<file path="config.mk">
export PLATFORM = ihp-sg13g2
export DESIGN_NAME = sn_to_bn
export DESIGN_NICKNAME = d
export VERILOG_FILES = /design/src/rtl/sc_pkg.sv /design/src/rtl/sc_ones_counter.sv /design/src/rtl/sn_to_bn.sv
export SDC_FILE = /design/constraint.sdc
export NUM_CORES = 1
export LEC_CHECK = 0
export BUFFER_PORTS_ARGS = -buffer_cell sg13g2_buf_2
export CAP_MARGIN = 25
export CELL_PAD_IN_SITES_DETAIL_PLACEMENT = 0
export CELL_PAD_IN_SITES_GLOBAL_PLACEMENT = 2
export CORE_AREA = 18 18 81 84
export DETAILED_ROUTE_END_ITERATION = 6
export DIE_AREA = 0 0 99 102
export PLACE_DENSITY_LB_ADDON = 0.1
export SETUP_SLACK_MARGIN = 0.15
export SYNTH_ARGS = -nofsm -noshare
export SYNTH_HDL_FRONTEND = slang
export SYNTH_SLANG_ARGS = --single-unit
</file>
<file path="constraint.sdc">
create_clock -name i_clk_snc -period 2.2 [get_ports i_clk_snc]
set_clock_uncertainty 0.1 [all_clocks]
set_input_delay 0.11 -clock i_clk_snc [delete_from_list [all_inputs] [get_ports i_clk_snc]]
set_output_delay 0.11 -clock i_clk_snc [all_outputs]
set_load 0.01 [all_outputs]
</file>
<file path="src/rtl/sc_pkg.sv">
// Shared stochastic-computing types and defaults for the SNG / SNC datapath.
package sc_pkg;

    localparam int SC_BN_WIDTH = 4;

    typedef enum logic [1:0] {
        S_IDLE  = 2'd0,
        S_COUNT = 2'd1,
        S_DONE  = 2'd2
    } snc_state_e;

endpackage

</file>
<file path="src/rtl/sc_ones_counter.sv">
// Clearable, enabled ones counter; clear wins over an accepted bit in the same cycle.
module sc_ones_counter #(
    parameter int W = 5
) (
    input  logic         clk_i,
    input  logic         rst_i,
    input  logic         clr_i,
    input  logic         en_i,
    input  logic         bit_i,
    output logic [W-1:0] cnt_o
);

    logic [W-1:0] cnt_q;
    logic [W-1:0] cnt_d;

    always_comb begin
        cnt_d = cnt_q;
        if (clr_i) begin
            cnt_d = '0;
        end else if (en_i && bit_i) begin
            cnt_d = cnt_q + W'(1);
        end
    end

    always_ff @(posedge clk_i or posedge rst_i) begin
        if (rst_i) begin
            cnt_q <= '0;
        end else begin
            cnt_q <= cnt_d;
        end
    end

    assign cnt_o = cnt_q;

endmodule

</file>
<file path="src/rtl/sn_to_bn.sv">
// Stochastic-to-binary converter: counts ones over a STREAM_LEN window of valid bits.
//  state   | meaning
//  S_IDLE  | no window open, waiting for start
//  S_COUNT | window open, accepting valid bits
//  S_DONE  | window complete, publish saturated/scaled count
module sn_to_bn
    import sc_pkg::*;
#(
    parameter int BN_WIDTH   = SC_BN_WIDTH,
    parameter int STREAM_LEN = 1 << BN_WIDTH
) (
    input  logic                i_clk_snc,
    input  logic                i_rst_snc,
    input  logic                i_start_snc,
    input  logic                i_stop_snc,
    input  logic                i_sn_bit,
    input  logic                i_sn_vld,
    output logic [BN_WIDTH-1:0] o_x_bn,
    output logic                o_vld_snc,
    output logic                o_busy_snc
);

    localparam int CW    = $clog2(STREAM_LEN) + 1;
    localparam int SHIFT = $clog2(STREAM_LEN) - BN_WIDTH;

    if (STREAM_LEN < (1 << BN_WIDTH)) begin : g_len_too_short
        $error("sn_to_bn: STREAM_LEN must be at least 1<<BN_WIDTH");
    end
    if ((STREAM_LEN < 2) || ((STREAM_LEN & (STREAM_LEN - 1)) != 0)) begin : g_len_not_pow2
        $error("sn_to_bn: STREAM_LEN must be a power of two >= 2");
    end

    snc_state_e          state_q;
    logic [BN_WIDTH-1:0] x_bn_q;
    logic                vld_q;
    logic                busy_q;

    logic [CW-1:0]       ones_cnt;
    logic [CW-1:0]       bit_cnt;
    logic                start_acc;
    logic                bit_acc;
    logic                last_bit;
    logic [BN_WIDTH-1:0] x_sat;

    // stop beats start beats bit; a start clears the window in any state
    assign start_acc = i_start_snc & ~i_stop_snc;
    assign bit_acc   = (state_q == S_COUNT) & i_sn_vld & ~i_start_snc & ~i_stop_snc;
    assign last_bit  = bit_acc & (bit_cnt == CW'(STREAM_LEN - 1));
    assign x_sat     = (ones_cnt == CW'(STREAM_LEN)) ? {BN_WIDTH{1'b1}}
                                                     : BN_WIDTH'(ones_cnt >> SHIFT);

    sc_ones_counter #(.W(CW)) u_ones_cnt (
        .clk_i (i_clk_snc),
        .rst_i (i_rst_snc),
        .clr_i (start_acc),
        .en_i  (bit_acc),
        .bit_i (i_sn_bit),
        .cnt_o (ones_cnt)
    );

    sc_ones_counter #(.W(CW)) u_bit_cnt (
        .clk_i (i_clk_snc),
        .rst_i (i_rst_snc),
        .clr_i (start_acc),
        .en_i  (bit_acc),
        .bit_i (1'b1),
        .cnt_o (bit_cnt)
    );

    always_ff @(posedge i_clk_snc or posedge i_rst_snc) begin
        if (i_rst_snc) begin
            state_q <= S_IDLE;
            x_bn_q  <= '0;
            vld_q   <= 1'b0;
            busy_q  <= 1'b0;
        end else begin
            vld_q <= 1'b0;
            case (state_q)
                S_IDLE: begin
                    if (start_acc) begin
                        state_q <= S_COUNT;
                        busy_q  <= 1'b1;
                    end
                end
                S_COUNT: begin
                    if (i_stop_snc) begin
                        state_q <= S_IDLE;
                        busy_q  <= 1'b0;
                    end else if (last_bit) begin
                        state_q <= S_DONE;
                        busy_q  <= 1'b0;
                    end
                end
                S_DONE: begin
                    if (i_stop_snc) begin
                        state_q <= S_IDLE;
                        busy_q  <= 1'b0;
                    end else begin
                        x_bn_q  <= x_sat;
                        vld_q   <= 1'b1;
                        state_q <= i_start_snc ? S_COUNT : S_IDLE;
                        busy_q  <= i_start_snc;
                    end
                end
                default: begin
                    state_q <= S_IDLE;
                    busy_q  <= 1'b0;
                end
            endcase
        end
    end

    assign o_x_bn     = x_bn_q;
    assign o_vld_snc  = vld_q;
    assign o_busy_snc = busy_q;

endmodule

</file>
==> results.md, run 1 <==
* Result of the run: finished, final reports clean
* Syn_nets at just over 90
* # resized after CTS at 0
* Global routing's busiest layer: Metal2
* Most used standard cell by instance count after synthesis: sg13g2_dfrbpq_1
* Fin nets at approximately 110
* IO buf count at 11
* Count of antenna diodes in the layout at 0
* Width of the chip at 99 µm
* Synthesized area divided by synthesized cell count at between 15 and 20 µm²
* Max-slew violation count at 0
* TritonCTS clock tree: done
* Power Density at around 340 nW/µm²
* Grt Metal2 use at 0.0936
* Post-synthesis sequential area ratio at 0.556
* Endpoint of the most critical register-to-register path: u_ones_cnt.cnt_o[4]
* Unrepaired setup endpoints after global routing: false
* Clk Tree Root Cell: sg13g2_buf_2
* Inserted Clock Buffers at 5
* Main flop type after synthesis: sg13g2_dfrbpq_1
* Critical path destination: u_ones_cnt.cnt_o[4]
* CTS clock-pin slew for the worst setup and hold paths at around 60 ps
* Count of different cell masters after synthesis at 20
* GR Util Metal3 at 0.0543
* Area of the mapped netlist at around 1500 µm²
* Startpoint type of the worst setup path: input port
* Count of state elements after synthesis at 17
* Worst path depth at 7
* Overall die area at roughly 10000 µm²
* Share of post-route cells with drive strength above 1 at 0.176
* Vias post-DR at slightly below 600
* Number of design rule violations left after detail routing at 0
* R2r startpoint: state_q[1]
* Synthesized instance count at 86
* Initial core utilization at 0.374
* Avg Vias per Cell at 5.47
* MaxCap Viol Count at 0
* Share of the synthesized area in the top cell type at 0.556
* Core ar. at 4010 µm²
* Tapcells at 0
* Metal4 demand-to-capacity share in global routing at 0
* Cell with the biggest individual delay on the critical path: sg13g2_dlygate4sd3_1
* Total of warnings raised by yosys at 1
* Synth top cells by count: sg13g2_dfrbpq_1, sg13g2_nor2_1, sg13g2_inv_1, sg13g2_xnor2_1, sg13g2_nor3_1
* FF-to-FF setup slack at 1000 ps
* Kind of end point of the critical path: register
* Source of the critical timing path: i_start_snc
* Residual overflow from global routing at 0
* CTS max path bufs at 2
* IO Count at 12
* Insertion delay to the later sink of the worst-skew pair at around 190 ps
* DR pass1 iterations at 4
* Endpoint arrival time on the critical path at between 1000 and 1500 ps
* Largest net degree at the start of global routing at 9
* HP Class: in2reg
* Final number of setup-violating endpoints at 0
* Critical path buffer and inverter count at 3
* Logic depth of the worst register-to-register path at 5
* Number of max-fanout violations in the final report at 0
* Category of cells accounting for the largest share of critical-path delay: buffers and inverters
* Post-detail-place hpwl at approximately 1600 µm
* Global-route total usage across every layer at 0.0360
* Post-layout power at 574 µW
* Worst vdd ir at approximately 2.3 mV
* Via count of the first global-routing pass at roughly 650
* Static leakage at approximately 150 nW
* Antenna Nets Post-Route at 0
* Upper clock frequency limit at roughly 0.8 GHz
* Drt total wl at 2250 µm
* Largest fanout of any net on the critical path at 8
* Worst slew margin at 0.915
* Cell type contributing the most total cell area after synthesis: sg13g2_dfrbpq_1
* Data required, critical path at between 2000 and 2500 ps
* Number of clock sinks seen by CTS at 17
* Drt initial violations at 48
* Wire length of the first global-routing pass at ~3800 µm
* Shortest clock period the worst path allows after layout at 1230 ps
* Synthesis-to-finish area growth at 12.2%
* Htree depth at 2
* Final total negative setup slack at 0 ps
* Post-Route Utilization at 0.419
* # fillers at about 260
* Highest cell delay on the worst timing path at between 300 and 400 ps
* Final hold viol count at 0
* Type of the setup path with the least slack: in2reg
* Count of standard-cell rows at 17
* Routed wire per std cell at about 21 µm
* Placed instance count at 99
* Antenna violations before repair at 0
* Worst slew pin tran at roughly 210 ps
* Chain of cells forming the critical path: dlygate4sd3_1, buf_2, or2_1, buf_1, nor4_1, xnor2_1, nor2_1
* Ratio of final minimum period to clock period at 0.557
* Routability cong. at 0.450
* Cell types occupying the most area after synthesis: sg13g2_dfrbpq_1, sg13g2_xnor2_1, sg13g2_nor2_1
* Die Y-Extent at 102 µm
* Number of cells in the finished layout apart from fillers at approximately 110
[kinds of logic (layout without fill, tap and decap cells)]
| group | count (synthesis) | after routing | synth area share |
|---|---|---|---|
| simple gates | 37 | 37 | 0.235 |
| flops | 17 | 17 | 0.556 |
| buf+inv | 15 | 37 | 0.0654 |
| xor+xnor | 9 | 9 | 0.0872 |
| compound gates | 8 | 8 | 0.0568 |
[metrics by stage]
stage | setup WS, ps | hold slack [ps] | instance area, µm²
2_1_floorplan | 1210 | 91.1 | 1500
4_1_cts | 989 | 27.0 | 1680
3_3_place_gp | 1020 | 169 | 1600
3_5_place_dp | 1020 | 170 | 1600
5_1_grt | 921 | 20.8 | 1680
6_report | 974 | 31.8 | 1680
[sequential cells by signal, indices dropped and copies added, names as in the netlist]
name,cells
o_x_bn,4
o_vld_snc,1
o_busy_snc,1
state_q,1
u_bit_cnt.cnt_o,5
u_ones_cnt.cnt_o,5
[worst min-delay path by stage]
stage / startpoint / to / slack, ps / depth (start not counted)
detailed placement: i_start_snc / u_bit_cnt.cnt_o[0] / 170 / 2
floorplan: i_start_snc / u_bit_cnt.cnt_o[0] / 90 / 1
CTS: i_stop_snc / u_bit_cnt.cnt_o[0] / 30 / 3
global placement: i_start_snc / u_bit_cnt.cnt_o[0] / 170 / 2
finish: i_stop_snc / u_bit_cnt.cnt_o[0] / 30 / 3
global route: i_stop_snc / u_bit_cnt.cnt_o[0] / 20 / 3
[report_power, final]
group	switching (mW)	internal [mW]	total (mW)
clock network	0.0734	0.0493	0.123
registers	0.00530	0.417	0.422
logic	0.0174	0.0112	0.0287
total	0.0961	0.478	0.574
[what timing repair did]
item / in CTS / in global routing
hold buffers: 1 / 0
endpoints found under the hold margin: 1 / 0
setup buffers: 0 / 0
[worst register-to-register path, stage delays in order, from the launching register on]
cell and delay (ps):
sg13g2_dfrbpq_1 200, sg13g2_nand3b_1 210, sg13g2_buf_1 210, sg13g2_nor4_1 210, sg13g2_xnor2_1 130, sg13g2_nor2_1 40
[per-layer routing]
| layer | up-vias | part of all wire | wire length, µm |
|---|---|---|---|
| Metal5 | - | 0 | 0 |
| Metal4 | 0 | 0.032 | 71 |
| Metal3 | 14 | 0.41 | 917 |
| Metal2 | 242 | 0.56 | 1260 |
| Metal1 | 335 | - | - |
[cell usage in the layout (no fill, tap or decap)]
| cell type | count |
|---|---|
| sg13g2_a21o_1 | 2 |
| sg13g2_a21oi_1 | 2 |
| sg13g2_a22oi_1 | 3 |
| sg13g2_buf_1 | 6 |
| sg13g2_buf_2 | 16 |
| sg13g2_dfrbpq_1 | 17 |
| sg13g2_dlygate4sd3_1 | 1 |
| sg13g2_inv_1 | 14 |
| sg13g2_nand2_1 | 5 |
| sg13g2_nand2b_1 | 1 |
| sg13g2_nand3_1 | 3 |
| sg13g2_nand3b_1 | 1 |
| sg13g2_nor2_1 | 12 |
| sg13g2_nor2b_1 | 1 |
| sg13g2_nor3_1 | 7 |
| sg13g2_nor4_1 | 3 |
| sg13g2_nor4_2 | 3 |
| sg13g2_o21ai_1 | 1 |
| sg13g2_or2_1 | 1 |
| sg13g2_xnor2_1 | 9 |
[area by class of cell]
| type | count | area, µm² | share of cell area |
|---|---|---|---|
| Sequential cell | 17 | 833 | 0.495 |
| Multi-Input combinational cell | 54 | 568 | 0.338 |
| Timing Repair Buffer | 18 | 160 | 0.0949 |
| Inverter | 11 | 59.9 | 0.0356 |
| Clock buffer | 5 | 45.4 | 0.0270 |
| Clock inverter | 3 | 16.3 | 0.00971 |
(Power assumes the default switching activity.)
==> inputs of run 2 (changes only) <==
Settings changed: ABC_AREA set to 1, CORE_AREA 18 18 81 84 to not set, CORE_UTILIZATION set to 36, DIE_AREA 0 0 99 102 to not set.
Clock period 2.2 ns to 1.24 ns, I/O delays scaled along.
==> run 2 against run 1 <==
Effect of this change:
- combinational power up 130%
- largest power group unchanged
- first-iteration DRC count down 75%
- highest routed layer unchanged
- cell count up 19%
- area after synthesis up 2.4%
- critical path type is now reg2reg
==> results.md, run 2 <==
* Result of the run: finished, final reports clean
* Final total negative setup slack at 0 ps
* Endpoint arrival time on the critical path at between 900 and 1000 ps
* Syn_nets at between 100 and 150
* Post-synthesis share of cell area spent on xor and xnor gates at 0
* Synthesized area divided by synthesized cell count at between 10 and 15 µm²
* Category of cells accounting for the largest share of critical-path delay: simple AND/OR/NAND/NOR gates
* Count of different cell masters after synthesis at 17
* Core ar. at 3920 µm²
* Antenna Nets Post-Route at 0
* Area fraction in and, or, nand and nor cells after synthesis at 0.338
* Via count of the first global-routing pass at 768
* Insertion delay to the later sink of the worst-skew pair at ~190 ps
* Type of the setup path with the least slack: reg2reg
* Cell with the biggest individual delay on the critical path: sg13g2_dfrbpq_1
* IO buf count at 11
* Ratio of final minimum period to clock period at 0.797
* MaxCap Viol Count at 0
* Upper clock frequency limit at 1.01 GHz
* Internal power consumption at approximately 860 µW
* Startpoint type of the worst setup path: register
* Synthesized instance count at ~100
* Psw at about 170 µW
* Share of the synthesized area in the top cell type at 0.543
* Unrepaired setup endpoints after global routing: false
* Count of antenna diodes in the layout at 0
* HP Class: in2reg
* Clock power share at 0.201
* Max-slew violation count at 0
* Area of the mapped netlist at about 1500 µm²
* Commonest non-fill, non-tap cell in the layout: sg13g2_nand2_1
* Residual overflow from global routing at 0
* Part of the power in combinational logic at 0.064
* Number of clock sinks seen by CTS at 17
* Global-route total usage across every layer at 0.0417
* Power Density at 579 nW/µm²
* Final hold viol count at 0
* Switching share of power at 0.165
* Main combinational cell family by area after synthesis: simple AND/OR/NAND/NOR gates
* # fillers at roughly 250
* Tapcells at 0
* Fin nets at roughly 130
* CTS clock-pin slew for the worst setup and hold paths at 50 ps
* Antenna violations before repair at 0
* Portion of netlist area occupied by mux cells at 0
* Reg area at 833 µm²
* Sequential fraction of design power at 0.735
* Number of max-fanout violations in the final report at 0
* Count of state elements after synthesis at 17
* Fraction of the mapped netlist area in compound gates at 0.0578
* CTS max path bufs at 2
* Largest fanout of any net on the critical path at 7
* Cell type contributing the most total cell area after synthesis: sg13g2_dfrbpq_1
* Width of the chip at ~100 µm
* Vias post-DR at approximately 700
* Routability cong. at 0.451
* Post-detail-place hpwl at about 1900 µm
* Routed wire per std cell at between 20 and 25 µm
* Cell types occupying the most area after synthesis: sg13g2_dfrbpq_1, sg13g2_nand2_1, sg13g2_nor2_1
* Clk Tree Root Cell: sg13g2_buf_2
* Chain of cells forming the critical path: nand2_2, nor3_2, buf_8, nand2_2, nor2b_1, nor2_1, nor2_1
* Worst vdd ir at about 3.5 mV
* Htree depth at 2
* Drt initial violations at 12
* Synth top cells by count: sg13g2_nand2_1, sg13g2_dfrbpq_1, sg13g2_inv_1, sg13g2_nor2_1, sg13g2_nand3_1
* Overall die area at 10100 µm²
* Final number of setup-violating endpoints at 0
* Leading cell types in the layout, fill and taps excluded: sg13g2_nand2_1, sg13g2_dfrbpq_1, sg13g2_buf_2, sg13g2_inv_1, sg13g2_nor2_1
* Data required, critical path at 1200 ps
* Die Y-Extent at 100 µm
* Worst slew pin tran at between 150 and 200 ps
* Largest net degree at the start of global routing at 9
* Initial core utilization at 0.392
* Multi-input gate area in the final layout at just over 600 µm²
* Most used standard cell by instance count after synthesis: sg13g2_nand2_1
* Placed instance count at 118
* Share of post-route cells with drive strength above 1 at 0.217
* Kind of end point of the critical path: register
* Shortest clock period the worst path allows after layout at between 900 and 1000 ps
* FF-to-FF setup slack at approximately 250 ps
* TritonCTS clock tree: done
* Drt total wl at 2590 µm
* Number of design rule violations left after detail routing at 0
* Post-synthesis sequential area ratio at 0.543
* Static leakage at 139 nW
* Worst slew margin at 0.924
* Main flop type after synthesis: sg13g2_dfrbpq_1
* IO Count at 12
* Synthesis-to-finish area growth at 16.0%
* Total of warnings raised by yosys at 1
* Highest cell delay on the worst timing path at 210 ps
* Wire length of the first global-routing pass at between 4000 and 5000 µm
* Critical path buffer and inverter count at 1
* Number of cells in the finished layout apart from fillers at between 100 and 150
* Inserted Clock Buffers at 5
* Avg Vias per Cell at 5.45
* Count of standard-cell rows at 16
* DR pass1 iterations at 3
[run 2: changes by cell type in the layout (fill, tap and decap cells not counted), moves of 2 or more]
cell            change
sg13g2_a21o_1       -2
sg13g2_a21oi_1      +2
sg13g2_inv_2        +3
sg13g2_nand2_1     +14
sg13g2_nand2_2      +5
sg13g2_nand3_1      +6
sg13g2_nor2b_1      +4
sg13g2_nor3_2       +2
sg13g2_nor4_1       -3
sg13g2_nor4_2       -3
sg13g2_xnor2_1      -9
[run 2: worst paths after layout]
check                                   start             endpoint  cells past startpoint
max                                o_busy_snc   u_bit_cnt.cnt_o[2]                      7
min                                i_stop_snc           o_busy_snc                      4
max reg2reg                        o_busy_snc   u_bit_cnt.cnt_o[2]                      7
min reg2reg                u_bit_cnt.cnt_o[4]           state_q[1]                      1
max in group asynchronous           i_rst_snc  u_ones_cnt.cnt_o[2]                      3
min in group asynchronous           i_rst_snc   u_bit_cnt.cnt_o[4]                      2
[run 2: area by class of cell]
cell class                 count  area share
clock buffer                   5      0.0255
timing repair buffer          19       0.103
multi-input combinational     70       0.346
clock inverter                 3     0.00917
sequential                    17       0.468
inverter                      15      0.0489
[run 2: logic make-up after synthesis]
kind of cell / count (synthesis)
compound gates: 9
buf+inv: 16
simple gates: 61
flops: 17
[run 2: power groups by stage]
stage	clock (mW)	sequential, mW	combinational [mW]
after floorplan	0	0.765	0.0392
after global placement	0	0.768	0.0613
after detailed placement	0	0.768	0.0600
after CTS	0.217	0.756	0.0635
after global routing	0.241	0.757	0.0751
final	0.207	0.757	0.0659
[run 2: metrics by stage]
step                      power (mW)  area [µm²]  hold WS, ps  worst slack (ps)   util
after global routing            1.07        1780         11.5               165  0.454
final                           1.03        1780         8.03               252  0.454
after detailed placement       0.828        1660          173               217  0.425
after floorplan                0.804        1530          100               314      -
after global placement         0.829        1660          176               252  0.425
after CTS                       1.04        1740        0.983               175  0.444
[run 2: repair_timing]
| item | 4_1_cts | 5_1_grt |
|---|---|---|
| hold endpoints to repair | 1 | 0 |
| setup buffers | 0 | 2 |
| gates resized for setup | 0 | 1 |
| hold buffers | 1 | 0 |
| setup endpoints to repair | 0 | 7 |
[run 2: worst min-delay path, stage by stage]
cell and delay (ps):
sg13g2_buf_2 80, sg13g2_nor3_2 50, sg13g2_nand2_1 40, sg13g2_nand2_1 40
[run 2: layer usage]
layer   routed length, µm  track usage  up-vias
Metal1                  -            -      392
Metal2               1230       0.0916      309
Metal3               1340       0.0765        2
Metal4                 18            0        0
Metal5                  0            0        -
==> inputs of run 3 (changes only) <==
Settings changed: ABC_AREA 1 to 0, CORE_UTILIZATION 36 to 37.
Clock period 1.24 ns to 0.92 ns, I/O delays scaled along.
==> run 3 against run 2 <==
Effect of this change:
- clock power grew 45%
- sequential share of layout area shrank 5.2 points
- cell area grew 13%
- cell count grew 3.1%
- via count grew 1.0%
- non-clock buffer count grew 24
- global-route usage is essentially flat
- clock-buffer cell count is the same
- critical path depth shrank 1
- the flow now finishes with violations (setup timing)
==> results.md, run 3 (synthesis results as in run 1) <==
* Result of the run: finished with violations
* Violated checks: setup timing
* Tapcells at 0
* Startpoint type of the worst setup path: register
* Placed instance area at approximately 1800 µm²
* Antenna violations before repair at 0
* Via count of the first global-routing pass at slightly above 700
* Post-detail-place hpwl at approximately 1800 µm
* Largest net degree at the start of global routing at 9
* Data required, critical path at ~900 ps
* Avg Vias per Cell at 5.34
* Routed wire per std cell at between 20 and 25 µm
* Final number of setup-violating endpoints at 7
* TritonCTS clock tree: done
* Highest cell delay on the worst timing path at between 150 and 200 ps
* Post-Route Utilization at 0.526
* Count of standard-cell rows at 16
* Power Density at roughly 700 nW/µm²
* Upper clock frequency limit at 1.02 GHz
* Reg area at around 840 µm²
* Htree depth at 2
* Endpoint arrival time on the critical path at ~950 ps
* Number of cells in the finished layout apart from fillers at approximately 130
* Type of the setup path with the least slack: reg2reg
* Category of cells accounting for the largest share of critical-path delay: simple AND/OR/NAND/NOR gates
* Residual overflow from global routing at 0
* Inserted Clock Buffers at 5
* Commonest non-fill, non-tap cell in the layout: sg13g2_buf_2
* Post-layout power at ~1.4 mW
* Number of clock sinks seen by CTS at 17
* Clk Tree Root Cell: sg13g2_buf_2
* Multi-input gate area in the final layout at roughly 640 µm²
* Global-route total usage across every layer at 0.0420
* Count of antenna diodes in the layout at 0
* Worst slew pin tran at about 200 ps
* IO buf count at 11
* Metal3 routed WL at ~1100 µm
* Worst vdd ir at 5.10 mV
* Number of max-fanout violations in the final report at 0
* Final design instance area without fill at 2020 µm²
* Synthesis-to-finish area growth at 34.5%
* DR pass1 iterations at 4
* Kind of end point of the critical path: register
* Chain of cells forming the critical path: nand3b_1, buf_4, buf_1, nor3_2, xnor2_1, nor2_1
* Worst slew margin at 0.918
* Wire length on Metal2 at roughly 1600 µm
* Placed instance count at about 110
* CTS max path bufs at 2
* Initial core utilization at 0.391
* Unrepaired setup endpoints after global routing: true
* Shortest clock period the worst path allows after layout at 976 ps
* Static leakage at between 100 and 150 nW
* Antenna Nets Post-Route at 0
* Routability cong. at 0.451
* Ratio of final minimum period to clock period at 1.06
* Core ar. at around 3800 µm²
* Final total negative setup slack at -189 ps
* Number of design rule violations left after detail routing at 0
* Critical path buffer and inverter count at 2
* Cell with the biggest individual delay on the critical path: sg13g2_dfrbpq_1
* Leading cell types in the layout, fill and taps excluded: sg13g2_buf_2, sg13g2_buf_1, sg13g2_dfrbpq_1, sg13g2_inv_1, sg13g2_nor2_1
* Wire length of the first global-routing pass at roughly 4200 µm
* Insertion delay to the later sink of the worst-skew pair at 190 ps
* HP Class: in2reg
* Overall die area at just under 10000 µm²
* # fillers at between 200 and 250
* Fin nets at between 100 and 150
* Share of post-route cells with drive strength above 1 at 0.331
* Max-slew violation count at 0
* Vias post-DR at between 700 and 800
* Die Y-Extent at roughly 99 µm
* Drt total wl at between 2000 and 3000 µm
* CTS clock-pin slew for the worst setup and hold paths at around 60 ps
* MaxCap Viol Count at 0
* Worst Slack Setup Final at -56.0 ps
* IO Count at 12
* Final hold viol count at 0
* Drt initial violations at 42
* Width of the chip at just under 100 µm
* Largest fanout of any net on the critical path at 7
* Metal4 layer wire length in the routed design at about 33 µm
==> run 3: cell count changes in the layout (fill, tap and decap cells not counted), sizes merged, moves of 2 or more <==
cell,before,now
buf,23,46
nand2,24,5
xnor2,0,9
nand3,9,3
nor4,0,6
inv,18,14
nor2b,5,1
a21o,0,2
a21oi,4,2
==> run 3: final timing paths <==
path	start	endpoint	slack [ps]	depth (start not counted)
min in group asynchronous	i_rst_snc	o_x_bn[3]	140	3
max	state_q[1]	u_bit_cnt.cnt_o[1]	-60	6
min reg2reg	o_x_bn[1]	o_x_bn[1]	210	2
min	i_sn_bit	u_ones_cnt.cnt_o[0]	40	5
max in group asynchronous	i_rst_snc	o_x_bn[2]	320	3
max reg2reg	state_q[1]	u_bit_cnt.cnt_o[1]	-60	6
==> run 3: repair_timing <==
action,CTS,global route
setup endpoints to repair,16,18
resized for setup,9,3
hold buffers,1,1
gates cloned,0,0
pin swaps,11,7
hold endpoints to repair,3,1
setup buffers,6,5
==> run 3: power breakdown <==
group / total [mW] / internal [mW] / switching [mW]
Sequential: 1.00 / 0.999 / 0.00458
Combinational: 0.121 / 0.0537 / 0.0671
Clock: 0.300 / 0.118 / 0.182
==> run 3: layout make-up <==
class	count	area share
inverter	11	0.0306
clock buffer	5	0.0225
multi-input combinational	54	0.319
clock inverter	3	0.00810
timing repair buffer	43	0.204
sequential	17	0.416
==> run 3: metal layers <==
metal / up-vias / track usage / part of all wire
Metal1: 388 / - / -
Metal2: 313 / 0.112 / 0.59
Metal3: 9 / 0.0620 / 0.40
Metal4: 0 / 0 / 0.012
Metal5: - / 0 / 0
==> run 3: worst min-delay path, cell delays in order <==
cell,delay [ps]
sg13g2_buf_2,70
sg13g2_inv_1,50
sg13g2_nor3_2,40
sg13g2_xnor2_1,60
sg13g2_nor2_1,30
==> run 3: per-stage QoR <==
| stage | setup WS (ps) | hold WS [ps] |
|---|---|---|
| final | -56.0 | 36.1 |
| after global routing | -105 | 33.9 |
| after CTS | -37.6 | -25.0 |
| after detailed placement | -59.1 | 179 |
| after global placement | -36.8 | 172 |
| after floorplan | -57.1 | 27.1 |
